## src/rtl/topk_pkg.sv

```systemverilog
// -----------------------------------------------------------------------------
// topk_pkg
// Shared types and helpers for the top-K stream tracker and the CAS-stage tests.
//   state_e : tracker FSM states (COLLECT, DRAIN)
//   slot_t  : one retained element {valid, data[, idx]}
//   gt()    : strict greater-than, unsigned or two's-complement signed
// Element width (TOPK_DW) and frame position width (TOPK_IDXW) live here so that
// the slot struct, the interface and the comparator all agree.
// Optional feature macro: TOPK_IDX_EN (adds the idx field to slot_t).
// -----------------------------------------------------------------------------
package topk_pkg;

  localparam int TOPK_DW   = 8;
  localparam int TOPK_IDXW = 16;

  typedef enum logic {
    COLLECT = 1'b0,
    DRAIN   = 1'b1
  } state_e;

  typedef struct packed {
    logic                 valid;
    logic [TOPK_DW-1:0]   data;
`ifdef TOPK_IDX_EN
    logic [TOPK_IDXW-1:0] idx;
`endif
  } slot_t;

  // Strict compare keeps insertion stable: an equal newcomer lands behind
  // the elements already held.
  function automatic logic gt(input logic [TOPK_DW-1:0] a,
                              input logic [TOPK_DW-1:0] b,
                              input logic               signed_mode);
    if (signed_mode) return $signed(a) > $signed(b);
    else             return a > b;
  endfunction

endpackage

```

## src/rtl/topk_stream_tracker_if.sv

```systemverilog
// -----------------------------------------------------------------------------
// topk_stream_tracker_if
// Stream bundle of the top-K tracker.
//   sign_ctrl_i                        compare mode (0 unsigned, 1 signed)
//   in_valid_i/in_ready_o/in_data_i/in_last_i      input element stream
//   out_valid_o/out_ready_i/out_data_o/out_last_o  result stream
//   out_cnt_o                          number of results in the current drain
//   out_idx_o                          frame position of out_data_o (TOPK_IDX_EN)
// Modports: slave = tracker side, master = producer/consumer side.
// Optional feature macro: TOPK_IDX_EN.
// -----------------------------------------------------------------------------
interface topk_stream_tracker_if #(
  parameter int K = 4
);
  import topk_pkg::*;

  localparam int CNTW = $clog2(K + 1);

  logic                 sign_ctrl_i;
  logic                 in_valid_i;
  logic                 in_ready_o;
  logic [TOPK_DW-1:0]   in_data_i;
  logic                 in_last_i;
  logic                 out_valid_o;
  logic                 out_ready_i;
  logic [TOPK_DW-1:0]   out_data_o;
  logic                 out_last_o;
  logic [CNTW-1:0]      out_cnt_o;
`ifdef TOPK_IDX_EN
  logic [TOPK_IDXW-1:0] out_idx_o;
`endif

  modport slave (
    input  sign_ctrl_i, in_valid_i, in_data_i, in_last_i, out_ready_i,
    output in_ready_o, out_valid_o, out_data_o, out_last_o, out_cnt_o
`ifdef TOPK_IDX_EN
    , output out_idx_o
`endif
  );

  modport master (
    output sign_ctrl_i, in_valid_i, in_data_i, in_last_i, out_ready_i,
    input  in_ready_o, out_valid_o, out_data_o, out_last_o, out_cnt_o
`ifdef TOPK_IDX_EN
    , input out_idx_o
`endif
  );

endinterface

```

## src/rtl/topk_slot_cmp.sv

```systemverilog
// -----------------------------------------------------------------------------
// topk_slot_cmp
// Per-slot comparator: is_greater = slot empty OR new element > slot content.
// An empty slot behaves as -infinity so new elements always fall into it.
//   new_data    in   incoming element
//   slot_valid  in   slot holds an element
//   slot_data   in   slot element
//   signed_mode in   compare as two's-complement
//   is_greater  out  new element belongs at or above this slot
// -----------------------------------------------------------------------------
module topk_slot_cmp
  import topk_pkg::*;
(
  input  logic [TOPK_DW-1:0] new_data,
  input  logic               slot_valid,
  input  logic [TOPK_DW-1:0] slot_data,
  input  logic               signed_mode,
  output logic               is_greater
);

  assign is_greater = !slot_valid || gt(new_data, slot_data, signed_mode);

endmodule

```

## src/rtl/topk_stream_tracker.sv

```systemverilog
// -----------------------------------------------------------------------------
// topk_stream_tracker
// Keeps the K largest elements of a frame in a descending register array via
// single-cycle insertion, then drains them largest first and rearms.
//   clk_i   in  clock, rising edge
//   rstn_i  in  synchronous active-low reset
//   bus     slave modport of topk_stream_tracker_if (input and result streams)
// Parameter K: number of retained maxima (K >= 1).
// Optional feature macro: TOPK_IDX_EN -- each slot also carries the frame
// position of its element and out_idx_o presents it while draining.
// -----------------------------------------------------------------------------
module topk_stream_tracker
  import topk_pkg::*;
#(
  parameter int K = 4
) (
  input  logic                 clk_i,
  input  logic                 rstn_i,
  topk_stream_tracker_if.slave bus
);

  localparam int CNTW = $clog2(K + 1);

  state_e          state_reg;
  slot_t           slot_reg  [K];
  slot_t           slot_next [K];
  slot_t           new_slot;
  logic [K-1:0]    gt_vec;
  logic [CNTW-1:0] count_reg;
  logic [CNTW-1:0] rd_idx_reg;
  logic            sign_reg;
  logic            sign_eff;
  logic            accept;
  logic            rd_last;
`ifdef TOPK_IDX_EN
  logic [TOPK_IDXW-1:0] pos_reg;
`endif

  assign accept  = (state_reg == COLLECT) && bus.in_valid_i;
  // count is zero only before the first accept of a frame, so the live
  // sign_ctrl_i governs that first insertion and the latched copy the rest.
  assign sign_eff = (count_reg == '0) ? bus.sign_ctrl_i : sign_reg;
  assign rd_last  = (rd_idx_reg == count_reg - CNTW'(1));

  always_comb begin
    new_slot       = '0;
    new_slot.valid = 1'b1;
    new_slot.data  = bus.in_data_i;
`ifdef TOPK_IDX_EN
    new_slot.idx   = pos_reg;
`endif
  end

  // gt_vec is monotone (false above the insertion point, true at and below),
  // so each slot either keeps its value, takes the newcomer, or takes its
  // upper neighbour; the element shifted out of slot K-1 is dropped.
  for (genvar gi = 0; gi < K; gi++) begin : g_slot
    topk_slot_cmp u_cmp (
      .new_data    (bus.in_data_i),
      .slot_valid  (slot_reg[gi].valid),
      .slot_data   (slot_reg[gi].data),
      .signed_mode (sign_eff),
      .is_greater  (gt_vec[gi])
    );
    if (gi == 0) begin : g_head
      assign slot_next[gi] = gt_vec[gi] ? new_slot : slot_reg[gi];
    end else begin : g_body
      assign slot_next[gi] = gt_vec[gi-1] ? slot_reg[gi-1] :
                             gt_vec[gi]   ? new_slot       : slot_reg[gi];
    end
  end

  assign bus.in_ready_o  = (state_reg == COLLECT);
  assign bus.out_valid_o = (state_reg == DRAIN);

  // Result outputs read straight from registers and are forced to zero
  // outside DRAIN, so they cannot move while a result is stalled.
  always_comb begin
    bus.out_data_o = '0;
    bus.out_last_o = 1'b0;
    bus.out_cnt_o  = '0;
`ifdef TOPK_IDX_EN
    bus.out_idx_o  = '0;
`endif
    if (state_reg == DRAIN) begin
      bus.out_last_o = rd_last;
      bus.out_cnt_o  = count_reg;
      for (int i = 0; i < K; i++) begin
        if (rd_idx_reg == CNTW'(i)) begin
          bus.out_data_o = slot_reg[i].data;
`ifdef TOPK_IDX_EN
          bus.out_idx_o  = slot_reg[i].idx;
`endif
        end
      end
    end
  end

  always_ff @(posedge clk_i) begin
    if (!rstn_i) begin
      state_reg  <= COLLECT;
      for (int i = 0; i < K; i++) slot_reg[i] <= '0;
      count_reg  <= '0;
      rd_idx_reg <= '0;
      sign_reg   <= 1'b0;
`ifdef TOPK_IDX_EN
      pos_reg    <= '0;
`endif
    end else begin
      case (state_reg)
        COLLECT: begin
          if (accept) begin
            for (int i = 0; i < K; i++) slot_reg[i] <= slot_next[i];
            if (count_reg != CNTW'(K)) count_reg <= count_reg + CNTW'(1);
            if (count_reg == '0) sign_reg <= bus.sign_ctrl_i;
`ifdef TOPK_IDX_EN
            pos_reg <= pos_reg + TOPK_IDXW'(1);
`endif
            if (bus.in_last_i) state_reg <= DRAIN;
          end
        end
        DRAIN: begin
          if (bus.out_ready_i) begin
            if (rd_last) begin
              for (int i = 0; i < K; i++) slot_reg[i] <= '0;
              count_reg  <= '0;
              rd_idx_reg <= '0;
`ifdef TOPK_IDX_EN
              pos_reg    <= '0;
`endif
              state_reg  <= COLLECT;
            end else begin
              rd_idx_reg <= rd_idx_reg + CNTW'(1);
            end
          end
        end
        default: state_reg <= COLLECT;
      endcase
    end
  end

endmodule
```

## src/flat_wrapper.sv

```systemverilog
// flat-port wrapper written by rule: the top's interface ports become plain ports
module topk_stream_tracker_flat import topk_pkg::*;
#(
  parameter int K = 4
)
  (clk_i, rstn_i, bus_sign_ctrl_i, bus_in_valid_i, bus_in_data_i, bus_in_last_i, bus_out_ready_i, bus_in_ready_o, bus_out_valid_o, bus_out_data_o, bus_out_last_o, bus_out_cnt_o);
  topk_stream_tracker_if #(.K(K)) bus_i ();
  input  logic clk_i;
  input  logic rstn_i;
  input wire logic [$bits(bus_i.sign_ctrl_i)-1:0] bus_sign_ctrl_i;
  input wire logic [$bits(bus_i.in_valid_i)-1:0] bus_in_valid_i;
  input wire logic [$bits(bus_i.in_data_i)-1:0] bus_in_data_i;
  input wire logic [$bits(bus_i.in_last_i)-1:0] bus_in_last_i;
  input wire logic [$bits(bus_i.out_ready_i)-1:0] bus_out_ready_i;
  output wire logic [$bits(bus_i.in_ready_o)-1:0] bus_in_ready_o;
  output wire logic [$bits(bus_i.out_valid_o)-1:0] bus_out_valid_o;
  output wire logic [$bits(bus_i.out_data_o)-1:0] bus_out_data_o;
  output wire logic [$bits(bus_i.out_last_o)-1:0] bus_out_last_o;
  output wire logic [$bits(bus_i.out_cnt_o)-1:0] bus_out_cnt_o;
  assign bus_i.sign_ctrl_i = bus_sign_ctrl_i;
  assign bus_i.in_valid_i = bus_in_valid_i;
  assign bus_i.in_data_i = bus_in_data_i;
  assign bus_i.in_last_i = bus_in_last_i;
  assign bus_i.out_ready_i = bus_out_ready_i;
  assign bus_in_ready_o = bus_i.in_ready_o;
  assign bus_out_valid_o = bus_i.out_valid_o;
  assign bus_out_data_o = bus_i.out_data_o;
  assign bus_out_last_o = bus_i.out_last_o;
  assign bus_out_cnt_o = bus_i.out_cnt_o;
  topk_stream_tracker #(.K(K)) u_core (.clk_i(clk_i), .rstn_i(rstn_i), .bus(bus_i));
endmodule
```

## config.mk

```make
export PLATFORM = asap7
export DESIGN_NAME = topk_stream_tracker_flat
export DESIGN_NICKNAME = d
export VERILOG_FILES = /design/src/rtl/topk_pkg.sv /design/src/rtl/topk_stream_tracker_if.sv /design/src/rtl/topk_slot_cmp.sv /design/src/rtl/topk_stream_tracker.sv /design/src/flat_wrapper.sv
export SDC_FILE = /design/constraint.sdc
export NUM_CORES = 1
export LEC_CHECK = 0
export BUFFER_PORTS_ARGS = -buffer_cell BUFx2_ASAP7_75t_R
export CORE_ASPECT_RATIO = 1.75
export CORE_MARGIN = 1
export CORE_UTILIZATION = 55
export CORNER = TC
export DETAILED_ROUTE_END_ITERATION = 6
export PLACE_DENSITY = 0.89
export SYNTH_ARGS = -nofsm -noshare
export SYNTH_HDL_FRONTEND = slang
export SYNTH_SLANG_ARGS = --single-unit
```

## constraint.sdc

```tcl
# times in ps, capacitances in fF
create_clock -name clk_i -period 340 [get_ports clk_i]
set_input_delay 68 -clock clk_i [delete_from_list [all_inputs] [get_ports clk_i]]
set_output_delay 68 -clock clk_i [all_outputs]
set_load 10 [all_outputs]
```

==> metrics, run 1 <==
r2r startpoint u_core.slot_reg[3][7]; M4 wire len 111 um; register area share after synthesis 0.245; startpoint types flip-flop; net switching power 158 uW; worst-case reg-to-reg path depth 8; Max Clk Rate 2780 MHz; Internal Power 322 uW; die footprint 140 um^2; CTS tree done; Syn Area/Cell 0.125 um^2; total wire length 1290 um; Row Count 47; min Tclk post-route 360 ps; post-detailed-route count of antenna-violating nets 0; status finished, violations left; Cell Chain, Critical Path INVx2 > BUFx6f > NAND2x1 > OA211x2 > INVx2 > OA211x2 > NOR2x1 > BUFx6f; Simple-Gate Fraction of Synth Area 0.251; ys async rst share 0; post-synthesis compound-gate area fraction 0.308; Final HPWL DP 932 um; GRT Resource Usage Total 0.112; RePlAce Congestion 0.585; CP Data Required Time 272 ps; cells after synthesis 418; nets 512; largest family of logic cells by synthesized area compound AO/OA/AOI/OAI gates; Yosys reg bits 44; Clock Power Share 0.248; Pleak 61.7 nW; PortBufs 27; DR WL/cell 2.18 um; fin. max-slew vios 0; Root Driver BUFx4; mapped cell area 52.3 um^2; DR iter-0 viols 122; Cell Area, Placed 59.7 um^2; adder-cell share of the synthesized area 0.0126; Hold Path Depth 3; vias in the first global route 4195; cts-stage hold buffer count 0; CP Class reg -> out; layout cell share with drive strength beyond 1 0.497; DIE WIDTH 9.37 um; die height 14.9 um; clk sinks 44; Seq pwr share 0.382; WL M3 750 um; Non-Filler Instances 593; Critical Path Sink Type output port; CTS H-tree lvls 2; CP Capture Point bus_out_data_o[1]; skew final 4.22 ps; setup violators final 19; max_cap viols 0; worst-margin pin slew 69.0 ps; largest net degree at the start of global routing 17; Power Density 7520 nW/um^2; area growth from synthesis to layout 22.1%; Synth Flop Type DFFHQNx1; CTS Buffer Depth 2; first-pass GRT wire length 2000 um; Crit. Startpoint u_core.rd_idx_reg[0]; worst min path class in -> reg; # IOs 28; Final Instance Area 63.8 um^2; final setup TNS -236 ps; Syn. warnings 1; peak supply drop 0.00205 V; ant diodes 0; Syn Nets 432; CP arrival 292 ps; Slew headroom 0.784; number of buffers created by CTS 5; reg-to-reg slack, setup -13 ps; Cells after DPL 568; Final WS setup -20.3 ps; switching share of power 0.330; CP peak stage delay 62 ps; DR vias/cell 7.21; DR vias 4275; initial core utilization 0.565; XOR/XNOR share of the synthesized area 0.0868; clock-pin slew on the worst setup and hold paths 29 ps; final period utilization 1.06; Comb pwr share 0.369; failing checks negative setup slack; slowest CP cell DFFHQNx1; RSZ-0062 raised after global routing true; core footprint 92.5 um^2; drt drc 0; final hold viol count 0; Initial DRT Pass Iterations 4; max FFs per register 36; CP max FO 5; total grt overflow 0; Netlist cell types 40; worst r2r dst u_core.slot_reg[3][4]; M2 Routed Length 376 um; worst skew pair latency 59 ps
==> placed cells by master (no fill, tap or decap), drive strengths merged, types with 14 or more instances in the layout <==
cell type  count
AND3          18
OA211         34
DFFHQN        44
AOI21         17
INV           40
AO21          29
BUF          114
XOR2          22
NAND2         43
NOR2          14
==> cell usage after synthesis (3+ instances only) <==
library cell  instances  area share
NAND2x1              42       0.070
XOR2x2               19       0.058
OR2x2                13       0.022
OR3x1                13       0.022
AND4x1                8       0.016
NOR3x1                8       0.025
NOR2x1               14       0.023
AND5x1                3      0.0067
AND3x1               18       0.030
AOI211x1              4       0.013
AND2x2               10       0.017
OA21x2               13       0.025
AO221x1               3      0.0084
OA211x2              34       0.076
DFFHQNx1             44        0.25
INVx1                40       0.033
MAJx2                 5       0.013
AO32x2                8       0.020
XOR2x1                3       0.010
OAI22x1               3      0.0084
AOI221x1              8       0.031
AOI21x1              17       0.038
BUFx2                16       0.022
BUFx3                 8       0.013
AO22x1                6       0.015
XNOR2x2               6       0.018
OA22x2                3      0.0084
BUFx6f                7       0.020
AO21x1               28       0.047
==> routing by layer <==
metal,track usage,vias to the layer above,part of all wire
M2,0.196,2302,0.29
M6,0,0,0
M5,0.0457,0,0.043
M7,0,-,0
M4,0.0206,40,0.086
M3,0.269,301,0.58
M1,-,1632,-
==> power groups by stage <==
stage	Sequential (mW)	Combinational, mW	Clock [mW]
after detailed placement	0.190	0.161	0
after CTS	0.183	0.168	0.118
after global placement	0.190	0.159	0
after global routing	0.184	0.183	0.122
after floorplan	0.190	0.132	0
final	0.184	0.177	0.119
==> cell families after synthesis <==
| logic type | count (synthesis) |
|---|---|
| and+or+nand+nor | 135 |
| adders and majority gates | 5 |
| AOI/OAI and AO/OA | 133 |
| xor gates and xnor gates | 28 |
| buffers and inverters | 73 |
| DFF | 44 |
==> cell type report <==
type	instances	area, um^2
multi-input combinational	301	35.2
fill	390	28.7
sequential	44	12.9
timing repair buffer	106	10.1
tap	94	2.74
inverter	40	1.82
clock buffer	8	1.14
==> repair_timing <==
| item | CTS | global route |
|---|---|---|
| setup buffers | 7 | 6 |
| gates cloned | 2 | 2 |
| endpoints found under the setup margin | 25 | 33 |
| resized for setup | 36 | 13 |
| pin swaps | 6 | 12 |
==> stage by stage <==
step	worst slack, ps	hold slack (ps)	power [mW]	util
finish	-20.3	30.2	0.480	0.690
global route	-27.6	29.3	0.490	0.690
CTS	-16.0	27.4	0.469	0.676
detailed placement	-48.0	58.2	0.352	0.646
global placement	-41.9	60.3	0.349	0.646
floorplan	-23.3	55.5	0.323	-
==> critical path, delay by kind of cell, from the launching register on <==
family / cells / cell delay (ps)
buffers and inverters: 4 / 74
and+or+nand+nor: 2 / 27
AOI/OAI and AO/OA: 2 / 66
DFF: 1 / 62
==> how the worst min path moves through the flow <==
stage                          startpoint  slack (ps)                      to
floorplan           u_core.slot_reg[3][8]          55   u_core.slot_reg[3][8]
global placement    u_core.slot_reg[3][8]          60   u_core.slot_reg[3][8]
detailed placement  u_core.slot_reg[3][8]          58   u_core.slot_reg[3][8]
global route                bus_in_last_i          29  u_core.bus.out_valid_o
finish                      bus_in_last_i          30  u_core.bus.out_valid_o
CTS                         bus_in_last_i          27  u_core.bus.out_valid_o
(Power assumes the default switching activity.)
==> inputs of run 2 (changes only) <==
--- a/config.mk
+++ b/config.mk
@@ -8,10 +8,10 @@
 export BUFFER_PORTS_ARGS = -buffer_cell BUFx2_ASAP7_75t_R
 export CORE_ASPECT_RATIO = 1.75
 export CORE_MARGIN = 1
-export CORE_UTILIZATION = 55
+export CORE_UTILIZATION = 38
 export CORNER = TC
 export DETAILED_ROUTE_END_ITERATION = 6
-export PLACE_DENSITY = 0.89
+export PLACE_DENSITY = 0.69
 export SYNTH_ARGS = -nofsm -noshare
 export SYNTH_HDL_FRONTEND = slang
 export SYNTH_SLANG_ARGS = --single-unit
==> run 2 against run 1 <==
The flow still finishes with violations (negative setup slack); clock skew decreased by 0.97 ps; global-route usage decreased by 3.2 points; cell area about the same; total power decreased by 5.3%; worst hold slack improved by 4.4 ps; register-to-register slack got worse by 3 ps; combinational power about the same; worst setup slack got worse by 0.77 ps; sequential share of layout area about the same; via count decreased by 1.1%; sequential cell count unchanged; critical endpoint is now bus_out_data_o[7]; largest power group unchanged; highest routed layer unchanged.
==> metrics, run 2 (synthesized netlist as in run 1, its figures left out) <==
worst skew pair latency 58 ps (about the same); dpl ws -43.3 ps (+4.71 ps); max_cap viols 0 (unchanged); final period utilization 1.06 (+0.00227); Critical Path Sink Type output port; largest net degree at the start of global routing 17 (unchanged); Final HPWL DP 954 um (+2.3%); DR vias 4227 (-1.1%); # IOs 28 (unchanged); peak supply drop 0.00238 V (+16%); final setup TNS -258 ps (-22.0 ps); Pleak 60.7 nW (-1.6%); Power Density 7130 nW/um^2 (-5.3%); hold path start bus_in_last_i; DR iter-0 viols 105 (-14%); CP Data Required Time 272 ps (about the same); Row Count 57 (+21%); CP max FO 8 (+3); vias in the first global route 3940 (-6.1%); core footprint 135 um^2 (+46%); buffers and inverters on the worst path 4 (unchanged); ant diodes 0 (unchanged); PortBufs 27 (unchanged); CTS H-tree lvls 2 (unchanged); total grt overflow 0 (unchanged); initial core utilization 0.386 (-0.179); final hold viol count 0 (unchanged); min Tclk post-route 361 ps (+0.771 ps); fin. max-slew vios 0 (unchanged); most frequent cells in the layout 70 x BUFx3, 43 x DFFHQNx1, 38 x NAND2x1, 35 x INVx1, 34 x OA211x2; failing checks negative setup slack; worst min path class in -> reg; Root Driver BUFx4; CP peak stage delay 60 ps (-2 ps); DR vias/cell 6.90 (-4.3%); r2r startpoint u_core.slot_reg[3][7]; slowest CP cell DFFHQNx1; GRT Resource Usage Total 0.0797 (-0.0318); startpoint types flip-flop; CP arrival 293 ps (about the same); Cell Chain, Critical Path INVx2 > BUFx6f > NAND2x2 > OA211x2 > INVx1 > OA211x2 > NOR2x1 > BUFx6f; die height 17.5 um (+18%); CP delay by family, top buffers and inverters; most common cell after layout, fill and taps aside BUFx3; status finished, violations left; post-detailed-route count of antenna-violating nets 0 (unchanged); worst-margin pin slew 68.5 ps (-0.528 ps); RePlAce Congestion 0.615 (+5.0%); total wire length 1240 um (-3.9%); DIE WIDTH 10.9 um (+16%); nets 512 (unchanged); CP Class reg -> out; number of buffers created by CTS 5 (unchanged); clk sinks 44 (unchanged); Crit. Startpoint u_core.rd_idx_reg[0]; CTS Buffer Depth 2 (unchanged); DR WL/cell 2.03 um (-7.1%); clock-pin slew on the worst setup and hold paths 25 ps (-3 ps); Slew headroom 0.786 (+0.00165); Total Power 455 uW (-5.3%); die footprint 190 um^2 (+36%); area growth from synthesis to layout 22.0% (about the same); first-pass GRT wire length 1950 um (-2.5%); Final WS setup -21.0 ps (-0.771 ps); max FFs per register 36 (unchanged); Max Clk Rate 2770 MHz (-0.21%); drt drc 0 (unchanged); layout cell share with drive strength beyond 1 0.489 (-0.00802); cts-stage hold buffer count 0 (unchanged); RSZ-0062 raised after global routing true; CTS tree done; setup violators final 17 (-2); Initial DRT Pass Iterations 4 (unchanged); skew final 3.25 ps (-0.970 ps)
-- run 2: power breakdown --
part	leakage [nW]	switching [mW]	internal, mW
Sequential	9.89	0.0129	0.169
Combinational	49.8	0.0883	0.0878
Clock	1.05	0.0531	0.0431
Total	60.7	0.154	0.300
-- run 2: what timing repair did --
| action | CTS | global route |
|---|---|---|
| setup buffers | 9 | 1 |
| cloned | 1 | 2 |
| pin swaps | 8 | 15 |
| endpoints found under the setup margin | 17 | 35 |
| resized for setup | 32 | 10 |
-- run 2: worst register-to-register path: stages (launching register included) --
cell,delay (ps)
DFFHQNx1,66
XOR2x1,32
OA211x2,39
OA211x2,39
OA211x2,37
OA211x2,32
OR3x1,36
AOI21x1,30
AO32x2,36
-- run 2: stage by stage --
step	util	hold WS (ps)	instances	area [um^2]
after detailed placement	0.448	59.6	592	60.6
after global placement	0.448	61.4	592	60.6
final	0.471	34.6	613	63.8
after global routing	0.471	33.9	613	63.8
after CTS	0.466	34.1	610	63.2
after floorplan	-	55.5	418	53.3
-- run 2: final timing paths --
| check | endpoint | cells after the start | slack, ps |
|---|---|---|---|
| worst max-delay path | bus_out_data_o[7] | 8 | -21 |
| worst min-delay path | u_core.bus.out_valid_o | 3 | 35 |
| worst max register to register | u_core.slot_reg[3][6] | 8 | -17 |
| worst min register to register | u_core.slot_reg[3][8] | 1 | 59 |
-- run 2: layout make-up --
type                            count  area, um^2
Clock buffer                        7       0.787
Clock inverter                      1      0.0729
Fill cell                         687        71.7
Inverter                           40        1.84
Multi-Input combinational cell    302        35.1
Sequential cell                    44        12.8
Tap cell                          114        3.32
Timing Repair Buffer              105        9.84
-- run 2: layer usage --
layer  up-vias  wire length, um  global-route usage
M7           -                0                   0
M6           0                0                   0
M5           0               39              0.0262
M4          20               69              0.0126
M3         184              710               0.192
M2        2392              423               0.152
M1        1631                -                   -
==> inputs of run 3 (changes only) <==
--- a/config.mk
+++ b/config.mk
@@ -15,3 +15,4 @@
 export SYNTH_ARGS = -nofsm -noshare
 export SYNTH_HDL_FRONTEND = slang
 export SYNTH_SLANG_ARGS = --single-unit
+export TNS_END_PERCENT = 10
==> run 3 against run 2 <==
Critical endpoint is now bus_out_data_o[0]; cell count unchanged; total power is 1.8% lower; utilization down 0.38 points; largest power group unchanged; register-to-register slack got worse by 2 ps; non-clock buffer count increased by 1; count of clock-buffer cells in the layout up 1; largest cell class unchanged; sequential share of layout area rose by 0.21 points; clock power is 6.7% lower; critical path type unchanged; critical path depth stayed put; cell area decreased by 0.80%; the run still ends with negative setup slack unresolved.
==> metrics, run 3 (synthesized netlist as in run 1, its figures left out) <==
M2 Routed Length 414 um (-2.1%); min Tclk post-route 359 ps (-2.23 ps); nets 512 (unchanged); worst-margin pin slew 70.3 ps (+1.81 ps); drt drc 0 (unchanged); Total Power 446 uW (-1.8%); buffers and inverters on the worst path 4 (unchanged); ant diodes 0 (unchanged); CP Data Required Time 272 ps (about the same); Final WS setup -18.8 ps (+2.23 ps); hold slack 33.3 ps (-1.37 ps); worst min path class in -> reg; layout cell share with drive strength beyond 1 0.481 (-0.00802); Cell Chain, Critical Path INVx2 > BUFx6f > NAND2x1 > OA211x2 > INVx1 > OA211x2 > NOR2x1 > BUFx6f; max_cap viols 0 (unchanged); DR vias 4185 (-0.99%); clk sinks 44 (unchanged); initial core utilization 0.386 (unchanged); clock-pin slew on the worst setup and hold paths 28 ps (+2 ps); total wire length 1280 um (+3.0%); # IOs 28 (unchanged); vias in the first global route 4130 (+4.8%); max FFs per register 36 (unchanged); Reg area 12.9 um^2 (+0.23%); slowest CP cell DFFHQNx1; RePlAce Congestion 0.614 (about the same); DR vias/cell 6.83 (-0.99%); CP Class reg -> out; final period utilization 1.06 (-0.00657); area of the multi-input gates 34.6 um^2 (-1.2%); status finished, violations left; Initial DRT Pass Iterations 4 (unchanged); WL M3 727 um (+2.4%); Root Driver BUFx4; GRT Resource Usage Total 0.0836 (+0.00384); core footprint 135 um^2 (unchanged); cts-stage hold buffer count 0 (unchanged); area growth from synthesis to layout 21.1%; CTS tree done; CTS Buffer Depth 2 (unchanged); M4 wire len 63 um (-8.7%); startpoint types flip-flop; Cells after DPL 598 (+1.0%); Critical Path Sink Type output port; Final Instance Area 63.3 um^2 (-0.80%); Pleak 59.8 nW (-1.6%); CP max FO 8 (unchanged); Final HPWL DP 1020 um (+6.6%); CTS H-tree lvls 2 (unchanged); skew final 4.08 ps (+0.831 ps); Power Density 7060 nW/um^2 (-1.0%); first-pass GRT wire length 2020 um (+4.0%); largest net degree at the start of global routing 17 (unchanged); final-layout fill cell count 718 (+4.5%); post-detailed-route count of antenna-violating nets 0 (unchanged); DR WL/cell 2.09 um (+3.0%); peak supply drop 0.00239 V (+0.28%); CP delay by family, top buffers and inverters; fin. max-slew vios 0 (unchanged); most common cell after layout, fill and taps aside BUFx3; final hold viol count 0 (unchanged); Non-Filler Instances 613 (unchanged); Row Count 57 (unchanged); Cell Area, Placed 61.1 um^2 (+0.77%); dpl ws -44.1 ps (-0.801 ps); CP peak stage delay 60 ps (about the same); CP arrival 291 ps (-2 ps); number of buffers created by CTS 5 (unchanged); failing checks negative setup slack; RSZ-0062 raised after global routing true; die footprint 190 um^2 (unchanged); DR iter-0 viols 24 (-77%); PortBufs 27 (unchanged); most frequent cells in the layout 72 x BUFx3, 41 x NAND2x1, 41 x DFFHQNx1, 37 x INVx1, 34 x OA211x2; die height 17.5 um (unchanged); DIE WIDTH 10.9 um (unchanged); Max Clk Rate 2790 MHz (+0.62%); Slew headroom 0.780 (-0.00567); total grt overflow 0 (unchanged); worst skew pair latency 59 ps (about the same); setup violators final 19 (+2)
-- run 3: cell types whose count changed in the layout (fill, tap and decap cells not counted), moves of 2 or more --
cell / before / now
NAND2x2: 5 / 2
DFFHQNx1: 43 / 41
INVx1: 35 / 37
DFFHQNx2: 1 / 3
NAND2x1: 38 / 41
BUFx3: 70 / 72
INVx3: 2 / 0
-- run 3: final cells by class --
cell class	instances	area share
inverter	40	0.0283
tap	114	0.0525
timing repair buffer	106	0.156
clock buffer	8	0.0122
sequential	44	0.203
multi-input combinational	301	0.547
-- run 3: metrics by stage --
step                      TNS (ps)  utilization
after CTS                     -249        0.466
after floorplan               -423            -
after detailed placement     -1065        0.451
final                         -275        0.467
after global placement       -1013        0.451
after global routing          -472        0.467
-- run 3: final timing paths --
check                              from                      to  slack (ps)  depth (start not counted)
hold / removal            bus_in_last_i  u_core.bus.out_valid_o          33                          3
setup reg to reg  u_core.slot_reg[3][7]   u_core.slot_reg[3][2]         -18                          8
setup / recovery   u_core.rd_idx_reg[0]       bus_out_data_o[0]         -19                          8
hold reg to reg   u_core.slot_reg[3][8]   u_core.slot_reg[3][8]          63                          1
-- run 3: what timing repair did --
| action | 4_1_cts | 5_1_grt |
|---|---|---|
| cloned | 1 | 0 |
| pin swaps | 3 | 18 |
| setup buffers | 6 | 0 |
| setup endpoints to repair | 25 | 33 |
| resized for setup | 30 | 3 |
-- run 3: routing by layer --
metal | share of wire | GRT usage | up-vias
M2 | 0.32 | 0.148 | 2318
M7 | 0 | 0 | -
M5 | 0.059 | 0.0415 | 0
M4 | 0.049 | 0.0118 | 42
M6 | 0 | 0 | 0
M1 | - | - | 1631
M3 | 0.57 | 0.200 | 194
-- run 3: power breakdown --
| part | switching, mW | internal (mW) |
|---|---|---|
| Combinational | 0.0871 | 0.0864 |
| Clock | 0.0520 | 0.0379 |
| Sequential | 0.0135 | 0.170 |
-- run 3: worst reg2reg max path: stages, from the launching register on --
cell	delay, ps
DFFHQNx1	67
XOR2x1	33
OA211x2	40
OA211x2	39
OA211x2	37
OA211x2	32
OR3x1	35
AOI21x1	29
AO32x2	36
